<file path="src/rtl/crc_enc_arbiter.sv">
// crc_enc_arbiter
//   Round-robin scheduler sharing one serial (7,3) CRC encoder between N_REQ
//   requesters. A granted requester's 3-bit word is latched, shifted MSB first
//   into the encoder, and the 7-bit serial codeword is collected and presented
//   with the owning requester's ID.
//
// Ports
//   i_clk, i_rst      clock, synchronous active-high reset
//   i_req, i_data     per-requester level request and 3-bit data word
//   o_gnt             one-hot grant pulse (word captured on that edge)
//   o_busy            frame in progress
//   o_enc_rst_n       registered active-low encoder reset (frames each codeword)
//   o_enc_data        registered serial data bit to the encoder
//   i_enc_code        serial code bit from the encoder
//   i_enc_done        encoder done flag, expected only with the last code bit
//   o_code, o_code_id codeword (bit 6 first on the wire) and its owner
//   o_code_valid      one-cycle pulse when o_code / o_code_id update
//   o_err             one-cycle pulse on an encoder done-flag violation
module crc_enc_arbiter #(
    parameter int N_REQ = 4,
    parameter int ID_W  = 2
) (
    input  logic               i_clk,
    input  logic               i_rst,
    input  logic [N_REQ-1:0]   i_req,
    input  logic [3*N_REQ-1:0] i_data,
    output logic [N_REQ-1:0]   o_gnt,
    output logic               o_busy,
    output logic               o_enc_rst_n,
    output logic               o_enc_data,
    input  logic               i_enc_code,
    input  logic               i_enc_done,
    output logic [6:0]         o_code,
    output logic [ID_W-1:0]    o_code_id,
    output logic               o_code_valid,
    output logic               o_err
);

    typedef enum logic {IDLE = 1'b0, RUN = 1'b1} state_t;

    state_t          state;
    state_t          state_next;
    logic [2:0]      k;          // step counter; value k is the step before edge E(k+1)
    logic [2:0]      w;          // latched data word
    logic [ID_W-1:0] id;         // owner of the frame in flight
    logic [ID_W-1:0] last;       // most recent winner
    logic [5:0]      sreg;       // first six code bits; the seventh joins at E8

    logic [2:0]      words [N_REQ];
    logic [ID_W-1:0] cand;
    logic [ID_W-1:0] sel_idx;
    logic            sel_found;
    logic            in_check;
    logic            last_step;
    logic            done_bad;

    for (genvar g = 0; g < N_REQ; g++) begin : g_word
        assign words[g] = i_data[3*g +: 3];
    end

    // Search downward so the lowest offset from last+1 is the final assignment,
    // i.e. the first requester at or after last+1 wins.
    always_comb begin
        sel_found = 1'b0;
        sel_idx   = '0;
        cand      = '0;
        for (int i = N_REQ; i >= 1; i--) begin
            cand = ID_W'((int'(last) + i) % N_REQ);
            if (i_req[cand]) begin
                sel_found = 1'b1;
                sel_idx   = cand;
            end
        end
    end

    // Done must stay low for the code bits sampled at E2..E7 and be high at E8.
    always_comb begin
        o_busy    = (state != IDLE);
        in_check  = (state == RUN) && (k != 3'd0);
        last_step = (k == 3'd7);
        done_bad  = in_check && (i_enc_done != last_step);
    end

    always_ff @(posedge i_clk) begin
        if (i_rst) state <= IDLE;
        else       state <= state_next;
    end

    always_comb begin
        state_next = state;
        case (state)
            IDLE: if (sel_found) state_next = RUN;
            RUN:  if (done_bad || last_step) state_next = IDLE;
        endcase
    end

    always_ff @(posedge i_clk) begin
        if (i_rst) begin
            k            <= '0;
            w            <= '0;
            id           <= '0;
            last         <= ID_W'(N_REQ - 1);
            sreg         <= '0;
            o_gnt        <= '0;
            o_enc_rst_n  <= 1'b0;
            o_enc_data   <= 1'b0;
            o_code       <= '0;
            o_code_id    <= '0;
            o_code_valid <= 1'b0;
            o_err        <= 1'b0;
        end else begin
            o_gnt        <= '0;
            o_code_valid <= 1'b0;
            o_err        <= 1'b0;
            case (state)
                IDLE: begin
                    o_enc_rst_n <= 1'b0;
                    o_enc_data  <= 1'b0;
                    if (sel_found) begin
                        w           <= words[sel_idx];
                        o_gnt       <= N_REQ'(1) << sel_idx;
                        id          <= sel_idx;
                        last        <= sel_idx;
                        k           <= '0;
                        o_enc_rst_n <= 1'b1;
                        o_enc_data  <= words[sel_idx][2];
                    end
                end
                RUN: begin
                    k <= k + 3'd1;
                    case (k)
                        3'd0:    o_enc_data <= w[1];
                        3'd1:    o_enc_data <= w[0];
                        default: o_enc_data <= 1'b0;
                    endcase
                    if (in_check) sreg <= {sreg[4:0], i_enc_code};
                    if (done_bad) begin
                        // Abort: codeword outputs keep their previous values.
                        o_err       <= 1'b1;
                        o_enc_rst_n <= 1'b0;
                        o_enc_data  <= 1'b0;
                    end else if (last_step) begin
                        o_code       <= {sreg, i_enc_code};
                        o_code_id    <= id;
                        o_code_valid <= 1'b1;
                        o_enc_rst_n  <= 1'b0;
                    end
                end
            endcase
        end
    end

endmodule

</file>
<file path="config.mk">
export PLATFORM = asap7
export DESIGN_NAME = crc_enc_arbiter
export DESIGN_NICKNAME = d
export VERILOG_FILES = /design/src/rtl/crc_enc_arbiter.sv
export SDC_FILE = /design/constraint.sdc
export NUM_CORES = 1
export LEC_CHECK = 0
export BUFFER_PORTS_ARGS = -buffer_cell BUFx4_ASAP7_75t_R
export CORE_MARGIN = 3
export CORE_UTILIZATION = 51
export CORNER = BC
export CTS_BUF_LIST = BUFx4_ASAP7_75t_R BUFx8_ASAP7_75t_R
export DETAILED_ROUTE_END_ITERATION = 7
export PLACE_DENSITY = 0.77
export SLEW_MARGIN = 10
export SYNTH_ARGS = -nofsm -noshare
export SYNTH_HDL_FRONTEND = slang
export SYNTH_SLANG_ARGS = --single-unit
export TNS_END_PERCENT = 1
</file>
<file path="constraint.sdc">
# times in ps, capacitances in fF
create_clock -name i_clk -period 170 [get_ports i_clk]
set_input_delay 8.5 -clock i_clk [delete_from_list [all_inputs] [get_ports i_clk]]
set_output_delay 8.5 -clock i_clk [all_outputs]
set_load 1 [all_outputs]
</file>
<file path="asap7_excerpts/config.mk">
# From asap7/config.mk (excerpt)
# The design's config.mk overrides what is set with ?=.
export DONT_USE_CELLS          = *x1p*_ASAP7* *xp*_ASAP7*
export DONT_USE_CELLS          += SDF* ICG*
export IO_PLACER_H             ?= M4
export IO_PLACER_V             ?= M5
export MIN_ROUTING_LAYER       ?= M2
export MIN_CLK_ROUTING_LAYER   ?= M4
export MAX_ROUTING_LAYER       ?= M7
</file>
<file path="asap7_excerpts/tech.lef">
# From asap7/lef/asap7_tech_1x_201209.lef (excerpt)
LAYER M1
  TYPE ROUTING ;
  DIRECTION VERTICAL ;
  PITCH 0.036 ;
  WIDTH 0.018 ;
END M1
LAYER M2
  TYPE ROUTING ;
  DIRECTION HORIZONTAL ;
  WIDTH 0.018 ;
  PITCH 0.045 0.036 ;
END M2
LAYER M3
  TYPE ROUTING ;
  DIRECTION VERTICAL ;
  PITCH 0.036 ;
  WIDTH 0.018 ;
END M3
LAYER M4
  TYPE ROUTING ;
  DIRECTION HORIZONTAL ;
  PITCH 0.048 ;
  WIDTH 0.024 ;
END M4
LAYER M5
  TYPE ROUTING ;
  DIRECTION VERTICAL ;
  PITCH 0.048 ;
  WIDTH 0.024 ;
END M5
LAYER M6
  TYPE ROUTING ;
  DIRECTION HORIZONTAL ;
  PITCH 0.064 ;
  WIDTH 0.032 ;
END M6
LAYER M7
  TYPE ROUTING ;
  DIRECTION VERTICAL ;
  PITCH 0.064 ;
  WIDTH 0.032 ;
  TYPE ROUTING ;
  DIRECTION VERTICAL ;
END M7
# From asap7/lef/asap7sc7p5t_28_R_1x_220121a.lef (excerpt)
SITE asap7sc7p5t
  CLASS CORE ;
  SIZE 0.054 BY 0.270 ;
END asap7sc7p5t
</file>
<file path="asap7_excerpts/setRC.tcl">
# From asap7/setRC.tcl (excerpt)
# kohm/um and fF/um, for estimates until the routed wires are extracted.
set_layer_rc -layer M2 -resistance 4.62311E-02 -capacitance 1.84542E-01
set_layer_rc -layer M3 -resistance 3.63251E-02 -capacitance 1.53955E-01
set_layer_rc -layer M4 -resistance 2.03083E-02 -capacitance 1.89434E-01
set_layer_rc -layer M5 -resistance 1.93005E-02 -capacitance 1.71593E-01
set_layer_rc -layer M6 -resistance 1.18619E-02 -capacitance 1.76146E-01
set_layer_rc -layer M7 -resistance 1.25311E-02 -capacitance 1.47030E-01
set_wire_rc -signal -resistance 3.23151E-02 -capacitance 1.73323E-01
set_wire_rc -clock -resistance 5.13971E-02 -capacitance 1.44549E-01
</file>
<file path="asap7_excerpts/cells.lib">
/* Parts of the Liberty data used for synthesis and timing (excerpt, values as in the source). It
   holds, for a selection of cell families, the type with the most instances after synthesis of the
   first run. It also covers part of the worst setup path after layout of the first run. Some of
   that path's arcs have their delay table, in full. Where several tables fit an arc's edges, the
   slowest sets its delay; tables that set no delay on this path are left out. All files have the
   units and conditions of the first. Everything else is left out. */
/* asap7/lib/NLDM/asap7sc7p5t_AO_RVT_FF_nldm_211120.lib.gz */
library (asap7sc7p5t_AO_RVT_FF_nldm_211120) {
  delay_model : table_lookup;
  capacitive_load_unit (1,ff);
  leakage_power_unit : "1pW";
  time_unit : "1ps";
  voltage_unit : "1V";
  nom_temperature : 0;
  nom_voltage : 0.77;
  operating_conditions (PVT_0P77V_0C) {
    process : 1;
    temperature : 0;
    voltage : 0.77;
  }
  lu_table_template (delay_template_7x7_x1) {
    variable_1 : input_net_transition;
    variable_2 : total_output_net_capacitance;
  }
  cell (AOI211x1_ASAP7_75t_R) {
    area : 0.17496;
    pin (Y) {
      direction : output;
      function : "(!A1 * !B * !C) + (!A2 * !B * !C)";
      timing () {
        related_pin : "C";
        timing_sense : negative_unate;
        timing_type : combinational;
        when : "(!A1 * A2 * !B)";
        cell_fall (delay_template_7x7_x1) {
          index_1 ("5, 10, 20, 40, 80, 160, 320");
          index_2 ("0.72, 1.44, 2.88, 5.76, 11.52, 23.04, 46.08");
          values ( \
            "5.91974, 7.70586, 11.1809, 17.9548, 31.2752, 57.9034, 111.116", \
            "7.34189, 9.24734, 12.6983, 19.5069, 32.8866, 59.4755, 112.73", \
            "9.2565, 11.7514, 15.8443, 22.7371, 36.0375, 62.5882, 115.704", \
            "11.756, 15.0769, 20.4649, 28.8165, 42.3851, 68.9873, 122.074", \
            "14.9784, 19.3824, 26.5293, 37.6403, 54.6691, 82.1073, 134.761", \
            "19.1401, 24.8766, 34.3059, 49.1067, 71.6485, 106.541, 161.153", \
            "24.0167, 31.6425, 44.0123, 63.6113, 93.5667, 139.654, 209.529" \
          );
        }
      }
    }
    pin (A1) {
      direction : input;
      capacitance : 0.91577;
      rise_capacitance : 0.9071;
      fall_capacitance : 0.91577;
    }
    pin (A2) {
      direction : input;
      capacitance : 0.997;
      rise_capacitance : 0.981187;
      fall_capacitance : 0.997;
    }
    pin (B) {
      direction : input;
      capacitance : 0.975073;
      rise_capacitance : 0.958762;
      fall_capacitance : 0.975073;
    }
    pin (C) {
      direction : input;
      capacitance : 1.05968;
      rise_capacitance : 1.05968;
      fall_capacitance : 1.05803;
    }
  }
}
/* asap7/lib/NLDM/asap7sc7p5t_INVBUF_RVT_FF_nldm_220122.lib.gz */
library (asap7sc7p5t_INVBUF_RVT_FF_nldm_211120) {
  cell (INVx1_ASAP7_75t_R) {
    area : 0.04374;
    leakage_power () {
      value : 32.6162;
    }
    pin (Y) {
      direction : output;
      function : "!A";
    }
    pin (A) {
      direction : input;
      capacitance : 0.683716;
      rise_capacitance : 0.683678;
      fall_capacitance : 0.683716;
    }
  }
}
/* asap7/lib/NLDM/asap7sc7p5t_OA_RVT_FF_nldm_211120.lib.gz */
library (asap7sc7p5t_OA_RVT_FF_nldm_211120) {
  lu_table_template (delay_template_7x7_x1) {
    variable_1 : input_net_transition;
    variable_2 : total_output_net_capacitance;
  }
  cell (OA211x2_ASAP7_75t_R) {
    area : 0.11664;
    leakage_power () {
      value : 109.87;
    }
    pin (Y) {
      direction : output;
      function : "(A1 * B * C) + (A2 * B * C)";
      timing () {
        related_pin : "A1";
        timing_sense : positive_unate;
        timing_type : combinational;
        cell_fall (delay_template_7x7_x1) {
          index_1 ("5, 10, 20, 40, 80, 160, 320");
          index_2 ("1.44, 2.88, 5.76, 11.52, 23.04, 46.08, 92.16");
          values ( \
            "22.3442, 25.1284, 29.6738, 37.3822, 51.3795, 78.402, 132.084", \
            "23.382, 26.1797, 30.7215, 38.4405, 52.4282, 79.4527, 133.122", \
            "25.5373, 28.3181, 32.8476, 40.5566, 54.5544, 81.5686, 135.231", \
            "29.6306, 32.4652, 37.0322, 44.7566, 58.7274, 85.7134, 139.375", \
            "35.9326, 38.8888, 43.6299, 51.5342, 65.6721, 92.6947, 146.304", \
            "45.5305, 48.688, 53.6975, 61.8847, 76.2066, 103.418, 157.27", \
            "60.4809, 63.9684, 69.401, 77.8479, 92.7163, 119.754, 173.453" \
          );
        }
      }
    }
    pin (A1) {
      direction : input;
      capacitance : 0.541166;
      rise_capacitance : 0.536639;
      fall_capacitance : 0.541166;
    }
    pin (A2) {
      direction : input;
      capacitance : 0.570419;
      rise_capacitance : 0.570067;
      fall_capacitance : 0.570419;
    }
    pin (B) {
      direction : input;
      capacitance : 0.437017;
      rise_capacitance : 0.437017;
      fall_capacitance : 0.430291;
    }
    pin (C) {
      direction : input;
      capacitance : 0.447261;
      rise_capacitance : 0.447261;
      fall_capacitance : 0.439142;
    }
  }
}
/* asap7/lib/NLDM/asap7sc7p5t_SIMPLE_RVT_FF_nldm_211120.lib.gz */
library (asap7sc7p5t_SIMPLE_RVT_FF_nldm_250407) {
  cell (AND2x2_ASAP7_75t_R) {
    area : 0.08748;
    cell_leakage_power : 91.3895;
    leakage_power () {
      value : 91.3895;
    }
    pin (Y) {
      direction : output;
      function : "(A * B)";
    }
    pin (A) {
      direction : input;
      capacitance : 0.565527;
      rise_capacitance : 0.565527;
      fall_capacitance : 0.554236;
    }
    pin (B) {
      direction : input;
      capacitance : 0.577011;
      rise_capacitance : 0.576139;
      fall_capacitance : 0.577011;
    }
  }
  cell (NAND2x1_ASAP7_75t_R) {
    area : 0.08748;
    cell_leakage_power : 73.0228;
    leakage_power () {
      value : 73.0228;
    }
    pin (Y) {
      direction : output;
      function : "(!A) + (!B)";
    }
    pin (A) {
      direction : input;
      capacitance : 1.07898;
      rise_capacitance : 1.07898;
      fall_capacitance : 1.04531;
    }
    pin (B) {
      direction : input;
      capacitance : 1.08055;
      rise_capacitance : 1.07894;
      fall_capacitance : 1.08055;
    }
  }
}
/* asap7/lib/NLDM/asap7sc7p5t_SEQ_RVT_FF_nldm_220123.lib */
library (asap7sc7p5t_SEQ_RVT_FF_nldm_220123) {
  cell (DFFHQNx1_ASAP7_75t_R) {
    area : 0.2916;
    leakage_power () {
      value : 150.698;
    }
    pin (QN) {
      direction : output;
      function : "IQN";
    }
    pin (CLK) {
      direction : input;
      capacitance : 0.52201;
      rise_capacitance : 0.517449;
      fall_capacitance : 0.52201;
    }
    pin (D) {
      direction : input;
      capacitance : 0.62135;
      rise_capacitance : 0.62135;
      fall_capacitance : 0.619256;
    }
    ff (IQN,IQNN) {
      clocked_on : "CLK";
      next_state : "!D";
    }
  }
}
</file>
# == The excerpt's cells in the synthesized netlist of the first run ==
# synth_cells_by_type
lib_cell,n,total_area_um2
INVx1,34,1.487
DFFHQNx1,33,9.623
OA211x2,24,2.799
NAND2x1,20,1.750
AND2x2,11,0.962
AOI211x1,3,0.525
types not in the excerpt (22),72,7.494
total,197,24.640

# == Cell delays on the worst setup path of the routed design of the first run ==
# Extracted parasitics: loads include the wires, and delays are computed at the effective capacitance, not at the whole load.
# layout_path_start
kind,reg2reg
launch_clk_at_ps,40.7
# layout_path_arcs
lib_cell,arc,edges,input_wire_delay_ps,input_slew_ps,load_fF,cell_delay_ps,out_arrival_ps
DFFHQNx2,CLK to QN,rise to rise,0.0,16.1,5.35,51.5,92.2
AND2x4,B to Y,rise to rise,0.3,28.5,1.89,18.6,111.1
AOI211x1,C to Y,rise to fall,0.1,7.3,4.48,15.4,126.7
OA211x2,A2 to Y,fall to fall,0.3,50.6,0.60,32.8,159.8
OA211x2,A1 to Y,fall to fall,0.0,9.0,0.68,21.7,181.5
OR4x1,D to Y,fall to fall,0.0,9.4,0.84,26.6,208.2
# layout_path_end
arrival_time_ps,208.3
t_required_ps,210.9
setup_slack_ps,2.6

==> impl_metrics.py, run 1 <==
metrics = {
    "final_layout": {
        "fin_area_um2": 31.3,
        "syn2layout_area_growth_pct": 26.9,
        "drive_gt1_share_pct": 44.4,
        "antennaDiodeCount": 0,
        "final_common_cell": "BUFx4",
        "postLayoutCoreUtil_pct": 69.8,
        "fin_nets": 271,
        "fill_cells": 239,
        "final_cell_mix": "BUFx4, INVx1, DFFHQNx1",
    },
    "yosys": {
        "synth-seq-cells": 33,
        "yosysTopAreaCell": "DFFHQNx1",
        "synthSimpleGateAreaFrac_pct": 25.0,
        "synth.top_cell.area_share_pct": 39.1,
        "syn_nets": 217,
        "synthAdderAreaFrac_pct": 0,
        "synth_comb_area_leader": "simple AND/OR/NAND/NOR gates",
        "synth_compound_area_share_pct": 25.0,
        "synth_area_leaders": "DFFHQNx1, OA211x2, NAND2x1, INVx1, AND2x2",
        "synth_area_um2": 24.6,
        "ys_seq_area_share_pct": 39.1,
        "syn_avg_cell_area_um2": 0.125,
        "postSynth.asyncResetShare_pct": 0,
        "synthXorXnorAreaFrac_pct": 0.651,
        "syn_inst": 197,
        "synth.distinct_cells": 28,
        "yosysWarnings": 1,
        "dominantRegCellSynth": "DFFHQNx1",
    },
    "clock_network": {
        "cts_tree": "done",
        "clk_pin_slew_ps": 17,
        "cts.path.max_buffers": 2,
        "clock_latency_ps": 41,
        "cts_htree_levels": 2,
        "cts_root_buf": "BUFx4",
        "numCtsBuffers": 5,
        "clkSinkCount": 33,
    },
    "sta": {
        "tns_ps": 0,
        "final_max_slew_viol_count": 0,
        "setup_violations": 0,
        "fin_skew_ps": 2.13,
        "relSlewSlack_pct": 82.9,
        "max_freq_ghz": 5.97,
        "fin_hold_ws_ps": 1.92,
        "worstMarginPinSlew_ps": 54.8,
        "rsz0062_at_grt": "no",
        "hold_viol": 0,
        "period_share_pct": 98.5,
        "min_period_ps": 167,
    },
    "worst_setup_path": {
        "crit_fanout": 6,
        "crit_path_start_kind": "register",
        "worstSetupPathType": "register to register",
        "cp_common_cell": "OA211x2",
        "end_kind": "register",
        "cp.required_ps": 211,
        "reg2reg_depth": 5,
        "critical_path_arrival_ps": 208,
        "worstPathCellList": "AND2x4, AOI211x1, OA211x2, OA211x2, OR4x1",
        "slowest_delay_ps": 51,
        "crit_path_top_delay_cell": "DFFHQNx2",
    },
    "placed_design": {
        "portBuffers": 37,
        "place_area_um2": 30.0,
        "gp_congestion": 0.490,
        "dpl.hpwl_um": 420,
    },
    "routing": {
        "viasPerCell": 6.16,
        "antenna_left": 0,
        "wl_m2_um": 188,
        "wl_m4_um": 44,
        "wirelength_um": 510,
        "drc": 0,
        "drt-pass1-iter-count": 4,
        "routedWlPerCell_um": 1.70,
        "m3_length_um": 242,
        "drt-initial-drc-count": 34,
        "route.vias.total": 1849,
    },
    "min_path": {
        "hold_depth": 3,
        "hp-class": "input pin to register",
    },
    "die": {
        "initial_core_util_pct": 55.0,
        "core_um2": 44.8,
        "die_h_um": 13.0,
        "fp.dieW_um": 13.0,
        "io_pins": 38,
        "die_area_um2": 168,
        "placementRows": 24,
    },
    "power": {
        "power_mw": 0.758,
        "p_leak_nw": 20.3,
        "p_per_area_mw_per_mm2": 24200,
        "ir_drop_v": 0.00591,
    },
    "global_routing": {
        "globalRouteOverflowTotal": 0,
        "grt_max_degree": 21,
        "grt_pass1_wl_um": 807,
        "grt_usage_pct": 3.74,
        "grt_pass1_vias": 1780,
    },
    "job": {
        "maxCapViolCount": 0,
    },
    "status": {
        "outcome": "finished clean",
    },
}
flip-flops by register name, summed over array words and instances, names as in the netlist:
name / count
o_code: 7
sreg: 6
o_gnt: 4
k: 3
id: 2
last: 2
o_code_id: 2
w: 2
o_busy: 1
o_code_valid: 1
o_enc_data: 1
o_enc_rst_n: 1
o_err: 1
Yosys cell counts, drive strengths merged, types with 4 or more instances:
cell type,number
AND3,9
OAI21,4
AND2,12
AO21,9
NOR2,10
DFFHQN,33
OR3,4
BUF,10
NAND2,20
OA211,24
INV,34
AND4,5
timing repair:
action,in CTS,in global routing
hold buffers,5,1
setup buffers,0,1
endpoints found under the hold margin,8,1
setup endpoints to repair,0,3
gates resized for setup,0,2
area by class of cell:
class                      instances  area, um2  share of cell area (%)
multi-input combinational        120       12.5                    40.0
clock buffer                       5      0.510                    1.63
sequential                        33       9.65                    30.9
inverter                          34       1.50                    4.80
timing repair buffer              57       5.50                    17.6
clock inverter                     3      0.204                   0.653
tap                               48       1.40                    4.48
kinds of logic (layout without fill, tap and decap cells):
kind of cell	after synthesis	in the layout
AOI/OAI and AO/OA	52	52
xor gates and xnor gates	1	1
buffers and inverters	44	99
DFF	33	33
and+or+nand+nor	67	67
layer usage:
| layer | vias to the layer above | track usage (%) | part of all wire (%) |
|---|---|---|---|
| M1 | 774 | - | - |
| M2 | 970 | 7.14 | 37 |
| M3 | 70 | 7.22 | 47 |
| M5 | 0 | 1.84 | 6.7 |
| M4 | 35 | 2.12 | 8.6 |
| M7 | - | 0 | 0 |
| M6 | 0 | 0 | 0 |
metrics by stage:
step	setup WS [ps]	cells
after floorplan	-0.273	197
after global placement	-1.83	285
after detailed placement	-5.19	285
after CTS	0.110	298
after global routing	0.165	300
final	2.63	300
power breakdown:
part / internal, mW / switching (mW) / leakage [nW] / total, mW
logic: 0.118 / 0.102 / 14.4 / 0.220
registers: 0.335 / 0.0189 / 5.39 / 0.354
clock network: 0.0778 / 0.106 / 0.511 / 0.184
total: 0.531 / 0.227 / 20.3 / 0.758
final timing paths:
path	from	to	slack (ps)
worst max-delay path	last[0]$_SDFFE_PP1P_	w[0]$_SDFFE_PP0P_	3
worst min-delay path	i_data[4]	w[1]$_SDFFE_PP0P_	2
worst max register to register	last[0]$_SDFFE_PP1P_	w[0]$_SDFFE_PP0P_	3
worst min register to register	o_enc_rst_n$_SDFFE_PP0P_	o_enc_rst_n$_SDFFE_PP0P_	37
critical path, delay by kind of cell, from the launching register on:
kind            cells  cell delay, ps
flops               1              51
compound gates      3              70
simple gates        2              45
(Power assumes the default switching activity.)
==> inputs of run 2 (changes only) <==
--- a/config.mk
+++ b/config.mk
@@ -12,6 +12,7 @@
 export CTS_BUF_LIST = BUFx4_ASAP7_75t_R BUFx8_ASAP7_75t_R
 export DETAILED_ROUTE_END_ITERATION = 7
 export PLACE_DENSITY = 0.77
+export REMOVE_ABC_BUFFERS = 1
 export SLEW_MARGIN = 10
 export SYNTH_ARGS = -nofsm -noshare
 export SYNTH_HDL_FRONTEND = slang
==> run 2 against run 1 <==
Effect of this change: count of clock-buffer cells in the layout up 1; register-to-register slack barely moved; die area unchanged; core utilization up 0.20 points; sequential share of layout area down 0.086 points; largest cell class unchanged.
==> impl_metrics.py, run 2 (synthesis results as in run 1) <==
metrics = {
    "power": {
        "p_int_mw": 0.542,
        "power_frac_seq_pct": 46.3,
        "switching_share_pct": 28.9,
        "p_per_area_mw_per_mm2": 24300,
        "ir_drop_v": 0.00590,
        "combPwrFrac_pct": 29.2,
        "p_switching_mw": 0.220,
        "p_leak_nw": 20.7,
        "power_frac_clock_pct": 24.5,
    },
    "final_layout": {
        "fill_cells": 249,
        "largest_reg_flops": 7,
        "fin_nets": 270,
        "syn2layout_area_growth_pct": 27.2,
        "drive_gt1_share_pct": 44.2,
        "final_cell_mix": "BUFx4, INVx1, DFFHQNx1",
        "antennaDiodeCount": 0,
        "multi_input_area_um2": 12.5,
        "fin_cells": 299,
        "regMostFlops": "o_code",
        "seq_area_um2": 9.65,
        "final_common_cell": "BUFx4",
        "reg_top3": "o_code x7, sreg x6, o_gnt x4",
    },
    "sta": {
        "fin_hold_ws_ps": 1.36,
        "relSlewSlack_pct": 82.2,
        "worstMarginPinSlew_ps": 56.9,
        "setup_violations": 0,
        "tns_ps": 0,
        "min_period_ps": 166,
        "final_max_slew_viol_count": 0,
        "fin_skew_ps": 1.95,
        "max_freq_ghz": 6.01,
        "hold_viol": 0,
        "period_share_pct": 97.9,
    },
    "routing": {
        "drc": 0,
        "viasPerCell": 6.20,
        "antenna_left": 0,
        "route.vias.total": 1855,
        "wl_m2_um": 185,
        "wl_m4_um": 56,
        "routedWlPerCell_um": 1.74,
        "m3_length_um": 235,
        "drt-initial-drc-count": 100,
        "wirelength_um": 521,
        "drt-pass1-iter-count": 4,
    },
    "placed_design": {
        "gp_congestion": 0.487,
        "placed_cells": 286,
        "portBuffers": 37,
        "dpl.hpwl_um": 437,
    },
    "die": {
        "io_pins": 38,
        "core_um2": 44.8,
        "fp.dieW_um": 13.0,
        "placementRows": 24,
        "die_h_um": 13.0,
        "die_area_um2": 168,
        "initial_core_util_pct": 55.0,
    },
    "clock_network": {
        "clk_pin_slew_ps": 15,
        "cts_htree_levels": 2,
        "clkSinkCount": 33,
        "cts_root_buf": "BUFx4",
        "numCtsBuffers": 5,
        "cts.path.max_buffers": 2,
        "clock_latency_ps": 40,
        "cts_tree": "done",
    },
    "global_routing": {
        "grt_usage_pct": 3.82,
        "grt_pass1_wl_um": 829,
        "globalRouteOverflowTotal": 0,
        "grt_max_degree": 21,
        "grt_pass1_vias": 1818,
    },
    "worst_setup_path": {
        "critical_path_arrival_ps": 201,
        "crit_path_start_kind": "register",
        "worstSetupPathType": "register to register",
        "cp.required_ps": 205,
        "end_kind": "register",
        "crit_fanout": 6,
    },
    "min_path": {
        "hp-class": "input pin to register",
    },
    "status": {
        "outcome": "finished clean",
    },
    "job": {
        "maxCapViolCount": 0,
    },
}
-- run 2: layout make-up --
class,instances,share of cell area [%]
inverters,34,4.74
clock inverters,2,0.372
clock buffers,6,1.95
multi-input cells,120,39.9
repair buffers,56,17.8
well taps,48,4.47
flip-flops and latches,33,30.8
-- run 2: through the flow --
stage	power [mW]	setup WS, ps	area [um2]	utilization (%)
6_report	0.763	3.57	31.3	70.0
5_1_grt	0.786	-0.199	31.3	70.0
4_1_cts	0.760	1.13	31.1	69.5
3_5_place_dp	0.579	-7.07	30.2	67.4
3_3_place_gp	0.575	-2.30	30.2	67.4
2_1_floorplan	0.504	-30.1	23.6	-
-- run 2: power by group through the flow --
stage / Clock, mW / Sequential [mW] / Combinational, mW
2_1_floorplan: 0 / 0.368 / 0.136
3_3_place_gp: 0 / 0.362 / 0.213
3_5_place_dp: 0 / 0.363 / 0.216
4_1_cts: 0.189 / 0.353 / 0.218
5_1_grt: 0.198 / 0.355 / 0.234
6_report: 0.187 / 0.353 / 0.223
-- run 2: final timing paths --
kind	start	endpoint	slack [ps]	cells past startpoint
setup / recovery	last[0]$_SDFFE_PP1P_	w[0]$_SDFFE_PP0P_	4	5
hold / removal	i_data[11]	o_enc_data$_SDFF_PP0_	1	3
setup reg to reg	last[0]$_SDFFE_PP1P_	w[0]$_SDFFE_PP0P_	4	5
hold reg to reg	o_enc_rst_n$_SDFFE_PP0P_	o_enc_rst_n$_SDFFE_PP0P_	36	1
-- run 2: routing by layer --
| metal | global-route usage [%] | share of wire, % |
|---|---|---|
| M7 | 0 | 0 |
| M6 | 0 | 0 |
| M5 | 2.15 | 8.3 |
| M4 | 2.00 | 11 |
| M3 | 6.93 | 45 |
| M2 | 7.67 | 36 |
-- run 2: critical path, cell delays in order (launching register included) --
cell      delay (ps)
DFFHQNx2          51
AND2x4            19
AOI211x1          24
OA21x2            29
AND4x1            23
OR4x1             13
-- run 2: timing repair --
action	in CTS	in global routing
gates cloned	0	0
endpoints found under the setup margin	2	4
hold buffers	3	0
pin swaps	0	5
resized for setup	1	2
setup buffers	0	2
endpoints found under the hold margin	7	0
==> inputs of run 3 (changes only) <==
--- a/config.mk
+++ b/config.mk
@@ -6,13 +6,14 @@
 export NUM_CORES = 1
 export LEC_CHECK = 0
 export BUFFER_PORTS_ARGS = -buffer_cell BUFx4_ASAP7_75t_R
-export CORE_MARGIN = 3
+export CORE_MARGIN = 2.5
 export CORE_UTILIZATION = 51
 export CORNER = BC
 export CTS_BUF_LIST = BUFx4_ASAP7_75t_R BUFx8_ASAP7_75t_R
 export DETAILED_ROUTE_END_ITERATION = 7
 export PLACE_DENSITY = 0.77
 export REMOVE_ABC_BUFFERS = 1
+export SETUP_SLACK_MARGIN = 10.0
 export SLEW_MARGIN = 10
 export SYNTH_ARGS = -nofsm -noshare
 export SYNTH_HDL_FRONTEND = slang
==> run 3 against run 2 <==
Effect of this change: setup slack better by 2.8 ps; design area is 0.37% higher; sequential power barely moved; global-route usage increased by 0.38 points; core utilization decreased by 2.5 points; die area down 15%; via count shrank 4.6%; clock power rose by 14%; wire length down 9.8%; combinational power about the same; largest cell class unchanged; largest power group unchanged; highest routed layer unchanged.
==> impl_metrics.py, run 3 (synthesis results as in run 1) <==
metrics = {
    "worst_setup_path": {
        "reg2reg_to": "o_code[1]$_SDFFE_PP0P_",
        "end_kind": "register",
        "slowest_delay_ps": 51,
        "reg2reg_depth": 5,
        "cp.required_ps": 203,
        "crit_path_start_kind": "register",
        "worstSetupPathType": "register to register",
        "reg2reg_slack_ps": 6,
        "crit_buf_inv": 1,
        "path_delay_family": "simple AND/OR/NAND/NOR gates",
        "crit_fanout": 19,
        "critical_path_arrival_ps": 197,
        "crit_path_top_delay_cell": "DFFHQNx2",
        "cp_common_cell": "OR3x1",
        "worstPathCellList": "OR3x1, OR3x1, BUFx6f, NAND2x1, OA211x2",
        "r2r_start": "o_busy$_SDFF_PP0_",
    },
    "sta": {
        "fin_hold_ws_ps": 2.12,
        "final_max_slew_viol_count": 0,
        "period_share_pct": 96.3,
        "tns_ps": 0,
        "hold_viol": 0,
        "setup_violations": 0,
        "worstMarginPinSlew_ps": 54.0,
        "setup_ws_ps": 6.33,
        "relSlewSlack_pct": 83.1,
        "rsz0062_at_grt": "yes",
        "min_period_ps": 164,
        "fin_skew_ps": 1.84,
        "max_freq_ghz": 6.11,
    },
    "min_path": {
        "hold_depth": 3,
        "hp-class": "input pin to register",
        "holdPathEnd": "o_enc_data$_SDFF_PP0_",
        "hold_path.startpoint": "i_data[11]",
    },
    "global_routing": {
        "grt_usage_pct": 4.19,
        "grt_max_degree": 21,
        "grt_pass1_vias": 1729,
        "globalRouteOverflowTotal": 0,
        "grt_pass1_wl_um": 774,
    },
    "power": {
        "ir_drop_v": 0.00466,
        "p_per_area_mw_per_mm2": 25100,
        "p_leak_nw": 20.6,
    },
    "clock_network": {
        "clkSinkCount": 33,
        "cts_root_buf": "BUFx4",
        "cts_htree_levels": 2,
        "clk_pin_slew_ps": 15,
        "numCtsBuffers": 5,
        "cts_tree": "done",
        "clock_latency_ps": 40,
        "cts.path.max_buffers": 2,
    },
    "final_layout": {
        "seq_area_um2": 9.67,
        "antennaDiodeCount": 0,
        "fin_area_um2": 31.5,
        "final_cell_mix": "BUFx4, INVx1, DFFHQNx1",
        "largest_reg_flops": 7,
        "drive_gt1_share_pct": 44.2,
        "final_common_cell": "BUFx4",
        "multi_input_area_um2": 12.5,
        "fin_nets": 270,
        "fin_cells": 301,
        "reg_top3": "o_code x7, sreg x6, o_gnt x4",
        "regMostFlops": "o_code",
        "syn2layout_area_growth_pct": 27.7,
        "fill_cells": 280,
    },
    "placed_design": {
        "portBuffers": 37,
        "dpl.hpwl_um": 376,
        "placed_cells": 286,
        "place_area_um2": 30.0,
        "gp_congestion": 0.514,
        "placement.setup.worst_slack_ps": -3.50,
    },
    "die": {
        "io_pins": 38,
        "fp.dieW_um": 12.0,
        "placementRows": 25,
        "die_h_um": 12.0,
        "initial_core_util_pct": 52.8,
        "die_area_um2": 143,
        "core_um2": 46.7,
    },
    "status": {
        "outcome": "finished clean",
    },
    "routing": {
        "routedWlPerCell_um": 1.56,
        "drc": 0,
        "antenna_left": 0,
        "viasPerCell": 5.88,
        "drt-pass1-iter-count": 2,
        "wirelength_um": 470,
        "drt-initial-drc-count": 43,
        "route.vias.total": 1769,
    },
    "job": {
        "maxCapViolCount": 0,
    },
}
-- run 3: per-stage QoR --
| step | utilization, % | total power, mW |
|---|---|---|
| after floorplan | - | 0.504 |
| after global placement | 64.3 | 0.574 |
| after detailed placement | 64.3 | 0.576 |
| after CTS | 67.0 | 0.786 |
| after global routing | 67.4 | 0.814 |
| final | 67.4 | 0.789 |
-- run 3: worst max-delay path by stage --
stage | cells past startpoint | from | slack, ps | endpoint
finish | 5 | o_busy$_SDFF_PP0_ | 6 | o_code[1]$_SDFFE_PP0P_
global route | 5 | last[0]$_SDFFE_PP1P_ | 4 | w[1]$_SDFFE_PP0P_
CTS | 5 | last[0]$_SDFFE_PP1P_ | 6 | w[0]$_SDFFE_PP0P_
detailed placement | 5 | last[0]$_SDFFE_PP1P_ | -3 | w[0]$_SDFFE_PP0P_
global placement | 5 | last[0]$_SDFFE_PP1P_ | -2 | w[1]$_SDFFE_PP0P_
floorplan | 4 | o_busy$_SDFF_PP0_ | -30 | o_code[0]$_SDFFE_PP0P_
-- run 3: area by class of cell --
class	instances	area share, %
well taps	50	4.63
clock buffers	7	2.50
flip-flops and latches	33	30.7
inverters	34	4.73
multi-input cells	120	39.7
clock inverters	1	0.232
repair buffers	56	17.5
-- run 3: power by group --
part | internal, mW | total (mW) | switching, mW
registers | 0.336 | 0.354 | 0.0182
logic | 0.119 | 0.221 | 0.102
clock network | 0.113 | 0.213 | 0.0999
total | 0.568 | 0.789 | 0.220
-- run 3: worst reg2reg max path, delay by kind of cell (launching register included) --
family,cells,stage delay (ps)
buffers and inverters,1,19
DFF,1,51
AOI/OAI and AO/OA,1,20
and+or+nand+nor,3,67
-- run 3: what timing repair did --
action / CTS / global route
resized for setup: 1 / 2
endpoints found under the hold margin: 7 / 0
setup buffers: 1 / 2
setup endpoints to repair: 13 / 14
hold buffers: 4 / 0
pin swaps: 9 / 4
cloned: 0 / 0
-- run 3: routing by layer --
| layer | global-route usage [%] | vias to the layer above | wire, um | part of all wire [%] |
|---|---|---|---|---|
| M3 | 8.05 | 67 | 214 | 46 |
| M1 | - | 772 | - | - |
| M2 | 8.19 | 902 | 181 | 39 |
| M6 | 0 | 0 | 0 | 0 |
| M4 | 2.52 | 28 | 41 | 8.7 |
| M7 | 0 | - | 0 | 0 |
| M5 | 1.78 | 0 | 33 | 7.0 |
